===== src/rtl/bldc_commutator_if.sv =====
// Signal bundle between the commutator and its neighbours:
// hall/PWM/direction/enable in, gate enables and telemetry out.
interface bldc_commutator_if #(
   parameter int PERIOD_W = 24
);
   logic [2:0]          hall;
   logic                pwm_in;
   logic                dir;
   logic                enable;
   logic [2:0]          inh;
   logic [2:0]          inl;
   logic [2:0]          sector;
   logic [1:0]          fault;
   logic [PERIOD_W-1:0] comm_period;
   logic [23:0]         comm_count;

   modport master (
      output hall, pwm_in, dir, enable,
      input  inh, inl, sector, fault, comm_period, comm_count
   );

   modport slave (
      input  hall, pwm_in, dir, enable,
      output inh, inl, sector, fault, comm_period, comm_count
   );
endinterface


===== src/rtl/bldc_commutator.sv =====
// Six-step BLDC commutation sequencer: hall synchroniser and glitch filter,
// sector decode, dead-time FSM with fault detection, step telemetry.
module bldc_commutator #(
   parameter int FILTER_CYCLES = 16,
   parameter int DEAD_CYCLES   = 32,
   parameter int STALL_CYCLES  = 3_200_000,
   parameter int PERIOD_W      = 24
) (
   input  logic             clk,
   input  logic             reset_n,
   bldc_commutator_if.slave bus
);
   typedef enum logic [1:0] {IDLE, DEAD, DRIVE, FAULT} state_t;

   localparam logic [2:0]          SEC_INVALID = 3'd7;
   localparam logic [7:0]          FILT_MAX    = 8'(FILTER_CYCLES);
   localparam logic [9:0]          DEAD_LOAD   = 10'(DEAD_CYCLES - 1);
   localparam logic [31:0]         STALL_LIM   = 32'(STALL_CYCLES);
   localparam logic [PERIOD_W-1:0] PERIOD_MAX  = '1;

   // Hall code to sector number; the two all-equal codes are impossible on a healthy motor.
   function automatic logic [2:0] decode_hall(input logic [2:0] code);
      logic [2:0] s;
      case (code)
         3'b101:  s = 3'd0;
         3'b100:  s = 3'd1;
         3'b110:  s = 3'd2;
         3'b010:  s = 3'd3;
         3'b011:  s = 3'd4;
         3'b001:  s = 3'd5;
         default: s = SEC_INVALID;
      endcase
      return s;
   endfunction

   function automatic logic [2:0] sec_plus(input logic [2:0] s);
      return (s == 3'd5) ? 3'd0 : s + 3'd1;
   endfunction

   function automatic logic [2:0] sec_minus(input logic [2:0] s);
      return (s == 3'd0) ? 3'd5 : s - 3'd1;
   endfunction

   // {high-side one-hot, low-side one-hot}; reverse swaps the two phases.
   function automatic logic [5:0] drive_pattern(input logic [2:0] s, input logic rev);
      logic [2:0] hi;
      logic [2:0] lo;
      hi = 3'b000;
      lo = 3'b000;
      case (s)
         3'd0: begin hi = 3'b001; lo = 3'b010; end
         3'd1: begin hi = 3'b001; lo = 3'b100; end
         3'd2: begin hi = 3'b010; lo = 3'b100; end
         3'd3: begin hi = 3'b010; lo = 3'b001; end
         3'd4: begin hi = 3'b100; lo = 3'b001; end
         3'd5: begin hi = 3'b100; lo = 3'b010; end
         default: begin hi = 3'b000; lo = 3'b000; end
      endcase
      return rev ? {lo, hi} : {hi, lo};
   endfunction

   logic [2:0]          hall_meta_reg, hall_sync_reg, cand_reg;
   logic [7:0]          filt_cnt_reg, filt_cnt_next;
   logic [2:0]          sector_reg;
   logic [2:0]          dec_sector;
   logic                acc_load, sec_chg, step_fwd, step_rev, sec_jump;
   state_t              state_reg;
   logic [9:0]          dead_cnt_reg;
   logic [31:0]         stall_cnt_reg;
   logic [2:0]          hi_sel_reg, inl_reg;
   logic [1:0]          fault_reg;
   logic                drive_dir_reg;
   logic [PERIOD_W-1:0] period_cnt_reg, comm_period_reg;
   logic [23:0]         comm_count_reg;

   // Stability count: a fresh mismatch counts as the first stable cycle, so the
   // code is accepted FILTER_CYCLES clocks after it reaches the sync stage.
   always_comb begin
      filt_cnt_next = filt_cnt_reg;
      if (hall_sync_reg != cand_reg) begin
         filt_cnt_next = 8'd1;
      end else if (filt_cnt_reg != FILT_MAX) begin
         filt_cnt_next = filt_cnt_reg + 8'd1;
      end
   end

   assign acc_load   = (filt_cnt_next == FILT_MAX);
   assign dec_sector = decode_hall(hall_sync_reg);
   assign sec_chg    = acc_load && (dec_sector != sector_reg);
   assign step_fwd   = sec_chg && (sector_reg != SEC_INVALID) && (dec_sector == sec_plus(sector_reg));
   assign step_rev   = sec_chg && (sector_reg != SEC_INVALID) && (dec_sector == sec_minus(sector_reg));
   assign sec_jump   = sec_chg && (dec_sector != SEC_INVALID) && !step_fwd && !step_rev;

   // Synchronise hall, track the candidate and publish the accepted sector.
   always_ff @(posedge clk or negedge reset_n) begin
      if (!reset_n) begin
         hall_meta_reg <= 3'b000;
         hall_sync_reg <= 3'b000;
         cand_reg      <= 3'b000;
         filt_cnt_reg  <= 8'd0;
         sector_reg    <= SEC_INVALID;
      end else begin
         hall_meta_reg <= bus.hall;
         hall_sync_reg <= hall_meta_reg;
         cand_reg      <= hall_sync_reg;
         filt_cnt_reg  <= filt_cnt_next;
         if (acc_load) begin
            sector_reg <= dec_sector;
         end
      end
   end

   // Step counter and period capture run in every state so coasting is measured.
   always_ff @(posedge clk or negedge reset_n) begin
      if (!reset_n) begin
         period_cnt_reg  <= '0;
         comm_period_reg <= '1;
         comm_count_reg  <= 24'd0;
      end else if (step_fwd || step_rev) begin
         comm_period_reg <= period_cnt_reg;
         period_cnt_reg  <= PERIOD_W'(1);
         comm_count_reg  <= step_fwd ? comm_count_reg + 24'd1 : comm_count_reg - 24'd1;
      end else if (period_cnt_reg != PERIOD_MAX) begin
         period_cnt_reg <= period_cnt_reg + PERIOD_W'(1);
      end
   end

   // Commutation FSM with registered gate selects and sticky fault code.
   always_ff @(posedge clk or negedge reset_n) begin
      if (!reset_n) begin
         state_reg     <= IDLE;
         dead_cnt_reg  <= 10'd0;
         stall_cnt_reg <= 32'd0;
         hi_sel_reg    <= 3'b000;
         inl_reg       <= 3'b000;
         fault_reg     <= 2'd0;
         drive_dir_reg <= 1'b0;
      end else begin
         case (state_reg)
            IDLE: begin
               hi_sel_reg <= 3'b000;
               inl_reg    <= 3'b000;
               fault_reg  <= 2'd0;
               if (bus.enable) begin
                  state_reg    <= DEAD;
                  dead_cnt_reg <= DEAD_LOAD;
               end
            end
            DEAD: begin
               hi_sel_reg <= 3'b000;
               inl_reg    <= 3'b000;
               if (!bus.enable) begin
                  state_reg <= IDLE;
               end else if (sec_chg) begin
                  dead_cnt_reg <= DEAD_LOAD;
               end else if (dead_cnt_reg != 10'd0) begin
                  dead_cnt_reg <= dead_cnt_reg - 10'd1;
               end else if (sector_reg != SEC_INVALID) begin
                  state_reg               <= DRIVE;
                  {hi_sel_reg, inl_reg}   <= drive_pattern(sector_reg, bus.dir);
                  drive_dir_reg           <= bus.dir;
                  stall_cnt_reg           <= 32'd0;
               end else begin
                  state_reg <= FAULT;
                  fault_reg <= 2'd1;
               end
            end
            DRIVE: begin
               if (!bus.enable || sec_chg || (bus.dir != drive_dir_reg) ||
                   ((STALL_LIM != 32'd0) && (stall_cnt_reg == STALL_LIM - 32'd1))) begin
                  hi_sel_reg <= 3'b000;
                  inl_reg    <= 3'b000;
               end
               if (!bus.enable) begin
                  state_reg <= IDLE;
               end else if (sec_chg && (dec_sector == SEC_INVALID)) begin
                  state_reg <= FAULT;
                  fault_reg <= 2'd1;
               end else if (sec_jump) begin
                  state_reg <= FAULT;
                  fault_reg <= 2'd3;
               end else if ((STALL_LIM != 32'd0) && (stall_cnt_reg == STALL_LIM - 32'd1)) begin
                  state_reg <= FAULT;
                  fault_reg <= 2'd2;
               end else if (sec_chg || (bus.dir != drive_dir_reg)) begin
                  state_reg    <= DEAD;
                  dead_cnt_reg <= DEAD_LOAD;
               end else begin
                  stall_cnt_reg <= stall_cnt_reg + 32'd1;
               end
            end
            FAULT: begin
               hi_sel_reg <= 3'b000;
               inl_reg    <= 3'b000;
               if (!bus.enable) begin
                  state_reg <= IDLE;
                  fault_reg <= 2'd0;
               end
            end
            default: begin
               state_reg <= IDLE;
            end
         endcase
      end
   end

   // High side chops with the PWM; the low side stays solidly on.
   assign bus.inh         = hi_sel_reg & {3{bus.pwm_in}};
   assign bus.inl         = inl_reg;
   assign bus.sector      = sector_reg;
   assign bus.fault       = fault_reg;
   assign bus.comm_period = comm_period_reg;
   assign bus.comm_count  = comm_count_reg;
endmodule


===== src/flat_wrapper.sv =====
// flat-port wrapper written by rule: the top's interface ports become plain ports
module bldc_commutator_flat 
#(
   parameter int FILTER_CYCLES = 16,
   parameter int DEAD_CYCLES   = 32,
   parameter int STALL_CYCLES  = 3_200_000,
   parameter int PERIOD_W      = 24
)
  (clk, reset_n, bus_hall, bus_pwm_in, bus_dir, bus_enable, bus_inh, bus_inl, bus_sector, bus_fault, bus_comm_period, bus_comm_count);
  bldc_commutator_if #(.PERIOD_W(PERIOD_W)) bus_i ();
  input  logic clk;
  input  logic reset_n;
  input wire logic [$bits(bus_i.hall)-1:0] bus_hall;
  input wire logic [$bits(bus_i.pwm_in)-1:0] bus_pwm_in;
  input wire logic [$bits(bus_i.dir)-1:0] bus_dir;
  input wire logic [$bits(bus_i.enable)-1:0] bus_enable;
  output wire logic [$bits(bus_i.inh)-1:0] bus_inh;
  output wire logic [$bits(bus_i.inl)-1:0] bus_inl;
  output wire logic [$bits(bus_i.sector)-1:0] bus_sector;
  output wire logic [$bits(bus_i.fault)-1:0] bus_fault;
  output wire logic [$bits(bus_i.comm_period)-1:0] bus_comm_period;
  output wire logic [$bits(bus_i.comm_count)-1:0] bus_comm_count;
  assign bus_i.hall = bus_hall;
  assign bus_i.pwm_in = bus_pwm_in;
  assign bus_i.dir = bus_dir;
  assign bus_i.enable = bus_enable;
  assign bus_inh = bus_i.inh;
  assign bus_inl = bus_i.inl;
  assign bus_sector = bus_i.sector;
  assign bus_fault = bus_i.fault;
  assign bus_comm_period = bus_i.comm_period;
  assign bus_comm_count = bus_i.comm_count;
  bldc_commutator #(.FILTER_CYCLES(FILTER_CYCLES), .DEAD_CYCLES(DEAD_CYCLES), .STALL_CYCLES(STALL_CYCLES), .PERIOD_W(PERIOD_W)) u_core (.clk(clk), .reset_n(reset_n), .bus(bus_i));
endmodule

===== config.mk =====
export PLATFORM = asap7
export DESIGN_NAME = bldc_commutator_flat
export DESIGN_NICKNAME = d
export VERILOG_FILES = /design/src/rtl/bldc_commutator_if.sv /design/src/rtl/bldc_commutator.sv /design/src/flat_wrapper.sv
export SDC_FILE = /design/constraint.sdc
export NUM_CORES = 1
export LEC_CHECK = 0
export BUFFER_PORTS_ARGS = -buffer_cell BUFx2_ASAP7_75t_R
export CAP_MARGIN = 20
export CORE_ASPECT_RATIO = 0.7
export CORE_UTILIZATION = 45
export CORNER = TC
export DETAILED_ROUTE_END_ITERATION = 12
export SETUP_SLACK_MARGIN = 2.0
export SYNTH_ARGS = -nofsm -noshare
export SYNTH_HDL_FRONTEND = slang
export SYNTH_SLANG_ARGS = --single-unit

===== constraint.sdc =====
# times in ps, capacitances in fF
create_clock -name clk -period 950 [get_ports clk]
set_input_delay 190 -clock clk [delete_from_list [all_inputs] [get_ports clk]]
set_output_delay 190 -clock clk [all_outputs]
set_load 10 [all_outputs]

==> results.md, run 1 <==
* Worst skew pair latency at 89 ps
* Final GP Congestion at 0.5661
* Detail Placement HPWL at 2044 um
* Peak VDD IR at 1.834 mV
* Starting Density at 0.4584
* Final nets at 1183
* Starting DRT DRC Count at 330
* Non-filler cells, final at 1293
* Worst min-delay path class: flip-flop to flip-flop
* Worst setup EP type: flip-flop
* Top fanout value on the critical path at 21
* Die Width at 22.75 um
* Crit path time final at 752.7 ps
* Max FFs per register at 32
* Share of post-route cells with drive strength above 1 at 0.2519
* Via count at 10119
* # diodes at 0
* Area delta synth->final at 12.19%
* Xor/xnor cell area share of the yosys netlist at 0.04847
* Max-Cap Viols at 0
* Post-CTS setup buffers at 0
* Synth area leaders: DFFASRHQNx1, OA21x2, AO21x1
* Kind of critical path: flip-flop to flip-flop
* Flops & latches, synth at 145
* Ys Warns at 1
* Reg2Reg Launch Point: u_core.bus.sector[1]
* Worst-Margin Slew at 242.5 ps
* Startpoint Class: flip-flop
* CP Data Arrival Time at 819 ps
* Die height at 16.53 um
* Drt total wl at 2897 um
* Cells along the critical path: INVx1, AND5x1, OR4x1, OR3x1, BUFx3, AND4x1, INVx1, FAx1, AND4x1, AND3x1, AO21x1, AOI221x1, OA21x2, AO21x1, OA21x2, XNOR2x2
* Row Count at 53
* Placed Cells at 1261
* Die ar. at 376.0 um2
* Largest net degree at the start of global routing at 77
* Yosys top cell by area: DFFASRHQNx1
* Run status: finished clean
* Post-synthesis cell count at 1005
* Deepest clock path buffer count at 2
* Synth top area share at 0.4052
* Pre-antenna DRT Iters at 4
* Total negative slack at 0 ps
* Hold path depth at 1
* # port buffers at 66
* Slew headroom at 0.2421
* Syn Area/Cell at 0.1350 um2
* Setup-failing EPs final at 0
* Clk pin slew, worst setup/hold paths at 20 ps
* Complex-gate fraction of the synthesized area at 0.2200
* FFs w/ async S/R, synth at 1.000
* HP Start: u_core.hall_meta_reg[1]
* CTS resizes at 0
* CTS root buf: BUFx4
* Crit path max-delay cell type: DFFASRHQNx1
* Filler cells at 1597
* All-Layer GR Usage at 0.09475
* Num CTS Buffers at 17
* DRC at 0
* Required @ worst endpoint at 1016 ps
* CTS tree: built
* Achievable Freq at 1328 MHz
* Synth Flop Type: DFFASRHQNx1
* Post-synth top cells: DFFASRHQNx1, INVx1, AO21x1
* Routed WL per cell at 2.241 um
* Clock sink total at 145
* PwrDens at 2764 nW/um2
* Max-slew violations at 0
* First-pass GRT wire length at 4526 um
* WP buf/inv at 3
* Max H-tree Level at 4
* RSZ-0062 raised after global routing: no
* Critical path's largest stage delay at 112 ps
* Area share of fa/ha/maj cells after synthesis at 0.001505
* Synthesized cell area at 135.7 um2
* Length in cells of the worst reg-to-reg path at 16
* Post-route ant nets at 0
* Simple-gate share of the synthesized area at 0.2500
* Vias per cell at 7.826
* Worst Setup SP: u_core.bus.sector[1]
* Hold Vio Cnt, Final at 0
* Gr ovfl total at 0
* Top delay family on crit path: simple AND/OR/NAND/NOR gates
* Period Utilization, post-route at 0.7923
* I/O pins at 67
* Leak at 127.4 nW
* Core area at 296.0 um2
* CTS hold repair buffers at 0
* Yosys cell types at 35
* Clock skew at 7.169 ps
* Vias in the first global route at 8654
* Crit path depth at 16
* Register area share after synthesis at 0.4052
* Largest family of logic cells by synthesized area: simple AND/OR/NAND/NOR gates
* Top-count cell post-synth: DFFASRHQNx1
## report_power, final
group	total [W]	internal (W)	switching, W
Combinational	0.0000990	0.0000383	0.0000606
Sequential	0.000142	0.000125	0.0000172
Clock	0.000180	0.0000944	0.0000853
Total	0.000421	0.000258	0.000163
## routing by layer
metal | vias to the layer above | routed length (um) | GRT usage
M1 | 3703 | - | -
M6 | 0 | 0 | 0
M5 | 0 | 65 | 0.02111
M7 | - | 0 | 0
M2 | 5771 | 1298 | 0.2536
M4 | 72 | 248 | 0.02700
M3 | 573 | 1285 | 0.1663
## worst register-to-register path: cells and delay by family (launching register included)
| kind | cells | stage delay (ps) |
|---|---|---|
| buffers and inverters | 3 | 159 |
| AND/OR/NAND/NOR | 6 | 243 |
| XOR/XNOR | 1 | 28 |
| AO/OA/AOI/OAI | 5 | 129 |
| flip-flops | 1 | 112 |
| adder cells (fa/ha/maj) | 1 | 60 |
## cell usage in the layout (no fill, tap or decap), types with 2 or more instances in the layout
cell type	n
AND2x2	45
AND3x1	51
AND4x1	39
AND5x1	20
AO211x2	3
AO21x1	73
AO221x1	6
AO22x1	6
AO31x2	2
AO32x1	12
AOI211x1	3
AOI21x1	23
AOI22x1	7
BUFx10	18
BUFx2	65
BUFx3	4
BUFx4	2
CKINVDCx5p33	4
CKINVDCx6p67	2
DFFASRHQNx1	145
INVx1	123
INVx4	2
NAND2x1	51
NAND3x1	4
NOR2x1	43
NOR3x1	5
OA211x2	18
OA21x2	66
OAI21x1	43
OAI22x1	4
OR2x2	19
OR3x1	52
OR4x1	20
OR5x1	11
TIEHIx1	145
XNOR2x2	34
XOR2x2	7
## through the flow
stage | hold slack, ps | utilization | setup slack [ps] | power, W | cell area [um2]
after floorplan | 46.63 | - | 314.7 | 0.0002309 | 142.0
after global placement | 47.42 | 0.4921 | 226.5 | 0.0002431 | 145.7
after detailed placement | 47.73 | 0.4921 | 214.1 | 0.0002437 | 145.7
after CTS | 47.28 | 0.5143 | 208.9 | 0.0004226 | 152.2
after global routing | 49.48 | 0.5143 | 168.9 | 0.0004359 | 152.2
final | 46.58 | 0.5143 | 197.3 | 0.0004207 | 152.2
## path summary, 6_finish.rpt
check | endpoint | slack [ps]
max in group asynchronous | u_core.dead_cnt_reg[3] | 666
min in group asynchronous | u_core.period_cnt_reg[18] | 134
hold / removal | u_core.hall_sync_reg[1] | 47
hold reg to reg | u_core.hall_sync_reg[1] | 47
setup reg to reg | u_core.bus.comm_count[20] | 197
setup / recovery | u_core.bus.comm_count[20] | 197
## cells by family (layout without fill, tap and decap cells)
family / after synthesis / after routing
and+or+nand+nor: 360 / 360
AOI/OAI and AO/OA: 269 / 269
buffers and inverters: 188 / 226
DFF: 145 / 145
xor gates and xnor gates: 41 / 41
adders and majority gates: 1 / 1
other: 1 / 145
## final cells by class
type,count,area [um2],share of cell area
clock buffer,20,3.951,0.02596
clock inverter,12,2.595,0.01705
inverter,123,5.380,0.03535
multi-input combinational,671,70.54,0.4635
sequential,145,54.97,0.3611
tap,106,3.091,0.02031
tie,145,6.342,0.04167
timing repair buffer,71,5.336,0.03506
Note: power is estimated with default switching activity, not from simulation.
==> inputs of run 2 (changes only) <==
Settings changed: PLACE_DENSITY set to 0.67.
Clock period 950 ps to 640 ps, I/O delays scaled along.
==> run 2 against run 1 <==
Setup slack worse by 170 ps. Sequential share of layout area down 0.19 points. Clock-buffer cell count shrank 1. Critical path type unchanged. Critical endpoint unchanged.
==> results.md, run 2 (synthesized netlist as in run 1, its figures left out) <==
* Core area at 296.0 um2
* Num CTS Buffers at 17
* Worst min-delay path class: input port to flip-flop
* Filler cells at 1547
* Startpoint Class: flip-flop
* Via count at 10064
* Die height at 16.53 um
* Critical path's largest stage delay at 71 ps
* Vias per cell at 7.677
* Peak VDD IR at 2.068 mV
* R2R Setup Slk at 26 ps
* CTS tree: built
* CP Data Arrival Time at 681 ps
* Hold Vio Cnt, Final at 0
* First-pass GRT wire length at 4394 um
* I/O pins at 67
* # diodes at 0
* Max-Cap Viols at 0
* Post-route ant nets at 0
* PwrDens at 3964 nW/um2
* Top delay family on crit path: simple AND/OR/NAND/NOR gates
* Row Count at 53
* Worst-Margin Slew at 252.8 ps
* Achievable Freq at 1629 MHz
* Detail Placement HPWL at 1962 um
* Clock skew at 5.504 ps
* Final nets at 1201
* RSZ-0062 raised after global routing: no
* Most frequent cells in the layout: DFFASRHQNx1, TIEHIx1, INVx1
* Worst skew pair latency at 87 ps
* Max-slew violations at 0
* Pre-antenna DRT Iters at 4
* Cells along the critical path: OR4x2, XNOR2x2, AND5x1, AND3x1, AND4x1, INVx1, FAx1, AND4x1, AND3x1, AO21x1, AOI221x1, OA21x2, AO21x1, OA21x2, XNOR2x2
* CTS root buf: BUFx4
* Slew headroom at 0.2100
* Clock sink total at 145
* Routed WL per cell at 2.108 um
* WP buf/inv at 1
* Total negative slack at 0 ps
* Register Area at 54.97 um2
* DRC at 0
* Top fanout value on the critical path at 9
* Die Width at 22.75 um
* Largest net degree at the start of global routing at 88
* Period Utilization, post-route at 0.9591
* Kind of critical path: flip-flop to flip-flop
* Worst setup EP type: flip-flop
* Deepest clock path buffer count at 2
* Multi-input gate area at 70.55 um2
* CTS hold repair buffers at 0
* Starting DRT DRC Count at 256
* Max H-tree Level at 4
* Final Core Density at 0.5169
* Crit path max-delay cell type: DFFASRHQNx1
* Final GP Congestion at 0.5590
* Setup-failing EPs final at 0
* Gr ovfl total at 0
* Run status: finished clean
* Area delta synth->final at 12.77%
* Crit path time final at 613.8 ps
* Max FFs per register at 32
* Leak at 130.2 nW
* All-Layer GR Usage at 0.09091
* Vias in the first global route at 8857
* Required @ worst endpoint at 707 ps
* Clk pin slew, worst setup/hold paths at 17 ps
* Starting Density at 0.4584
* # port buffers at 66
* Drt total wl at 2764 um
* Share of post-route cells with drive strength above 1 at 0.2639
* Die ar. at 376.0 um2
run 2: cell count changes in the layout (fill, tap and decap cells not counted), sizes merged:
cell	change
BUF	+17
INV	+3
CKINVDC	-2
run 2: power breakdown:
part	total [W]	switching (W)	internal [W]
Sequential	0.000208	0.0000228	0.000185
Clock	0.000246	0.000119	0.000127
Combinational	0.000152	0.0000930	0.0000589
Total	0.000606	0.000235	0.000371
run 2: timing repair:
action,CTS,global route
setup endpoints to repair,0,1
resized for setup,0,1
setup buffers,0,0
hold endpoints to repair,0,0
run 2: area by class of cell:
| type | count | share of cell area |
|---|---|---|
| tie | 145 | 0.04146 |
| multi-input combinational | 671 | 0.4612 |
| sequential | 145 | 0.3593 |
| clock buffer | 19 | 0.02363 |
| timing repair buffer | 89 | 0.04555 |
| clock inverter | 13 | 0.01353 |
| inverter | 123 | 0.03517 |
| tap | 106 | 0.02020 |
run 2: worst reg2reg max path, stage delays in order, from the launching register on:
cell	delay, ps
DFFASRHQNx1	71
OR4x2	67
XNOR2x2	40
AND5x1	47
AND3x1	34
AND4x1	38
INVx1	18
FAx1	48
AND4x1	49
AND3x1	27
AO21x1	20
AOI221x1	28
OA21x2	39
AO21x1	23
OA21x2	18
XNOR2x2	28
run 2: layer usage:
metal	part of all wire	global-route usage	wire length, um	vias to the layer above
M1	-	-	-	3739
M3	0.45	0.1598	1235	611
M5	0.024	0.02078	65	2
M2	0.43	0.2395	1176	5638
M4	0.10	0.02898	287	74
M7	0	0.0003086	0	-
M6	0	0.0001682	0	0
run 2: final timing paths:
kind,startpoint,endpoint,depth (start not counted)
setup / recovery,u_core.filt_cnt_reg[3],u_core.bus.comm_count[20],15
hold / removal,bus_hall[2],u_core.hall_meta_reg[2],1
setup reg to reg,u_core.filt_cnt_reg[3],u_core.bus.comm_count[20],15
hold reg to reg,u_core.hall_meta_reg[2],u_core.hall_sync_reg[2],1
max in group asynchronous,reset_n,u_core.dead_cnt_reg[4],2
min in group asynchronous,reset_n,u_core.period_cnt_reg[17],1
run 2: stage by stage:
| step | setup slack [ps] | hold slack, ps | instance area, um2 | total power (W) | std cells |
|---|---|---|---|---|---|
| after floorplan | 4.662 | 46.63 | 142.0 | 0.0003426 | 1149 |
| after global placement | 35.71 | 46.97 | 147.3 | 0.0003622 | 1279 |
| after detailed placement | 31.20 | 47.72 | 147.3 | 0.0003636 | 1279 |
| after CTS | 23.40 | 37.51 | 153.0 | 0.0006088 | 1311 |
| after global routing | 7.551 | 34.73 | 153.0 | 0.0006272 | 1311 |
| final | 26.19 | 41.55 | 153.0 | 0.0006064 | 1311 |
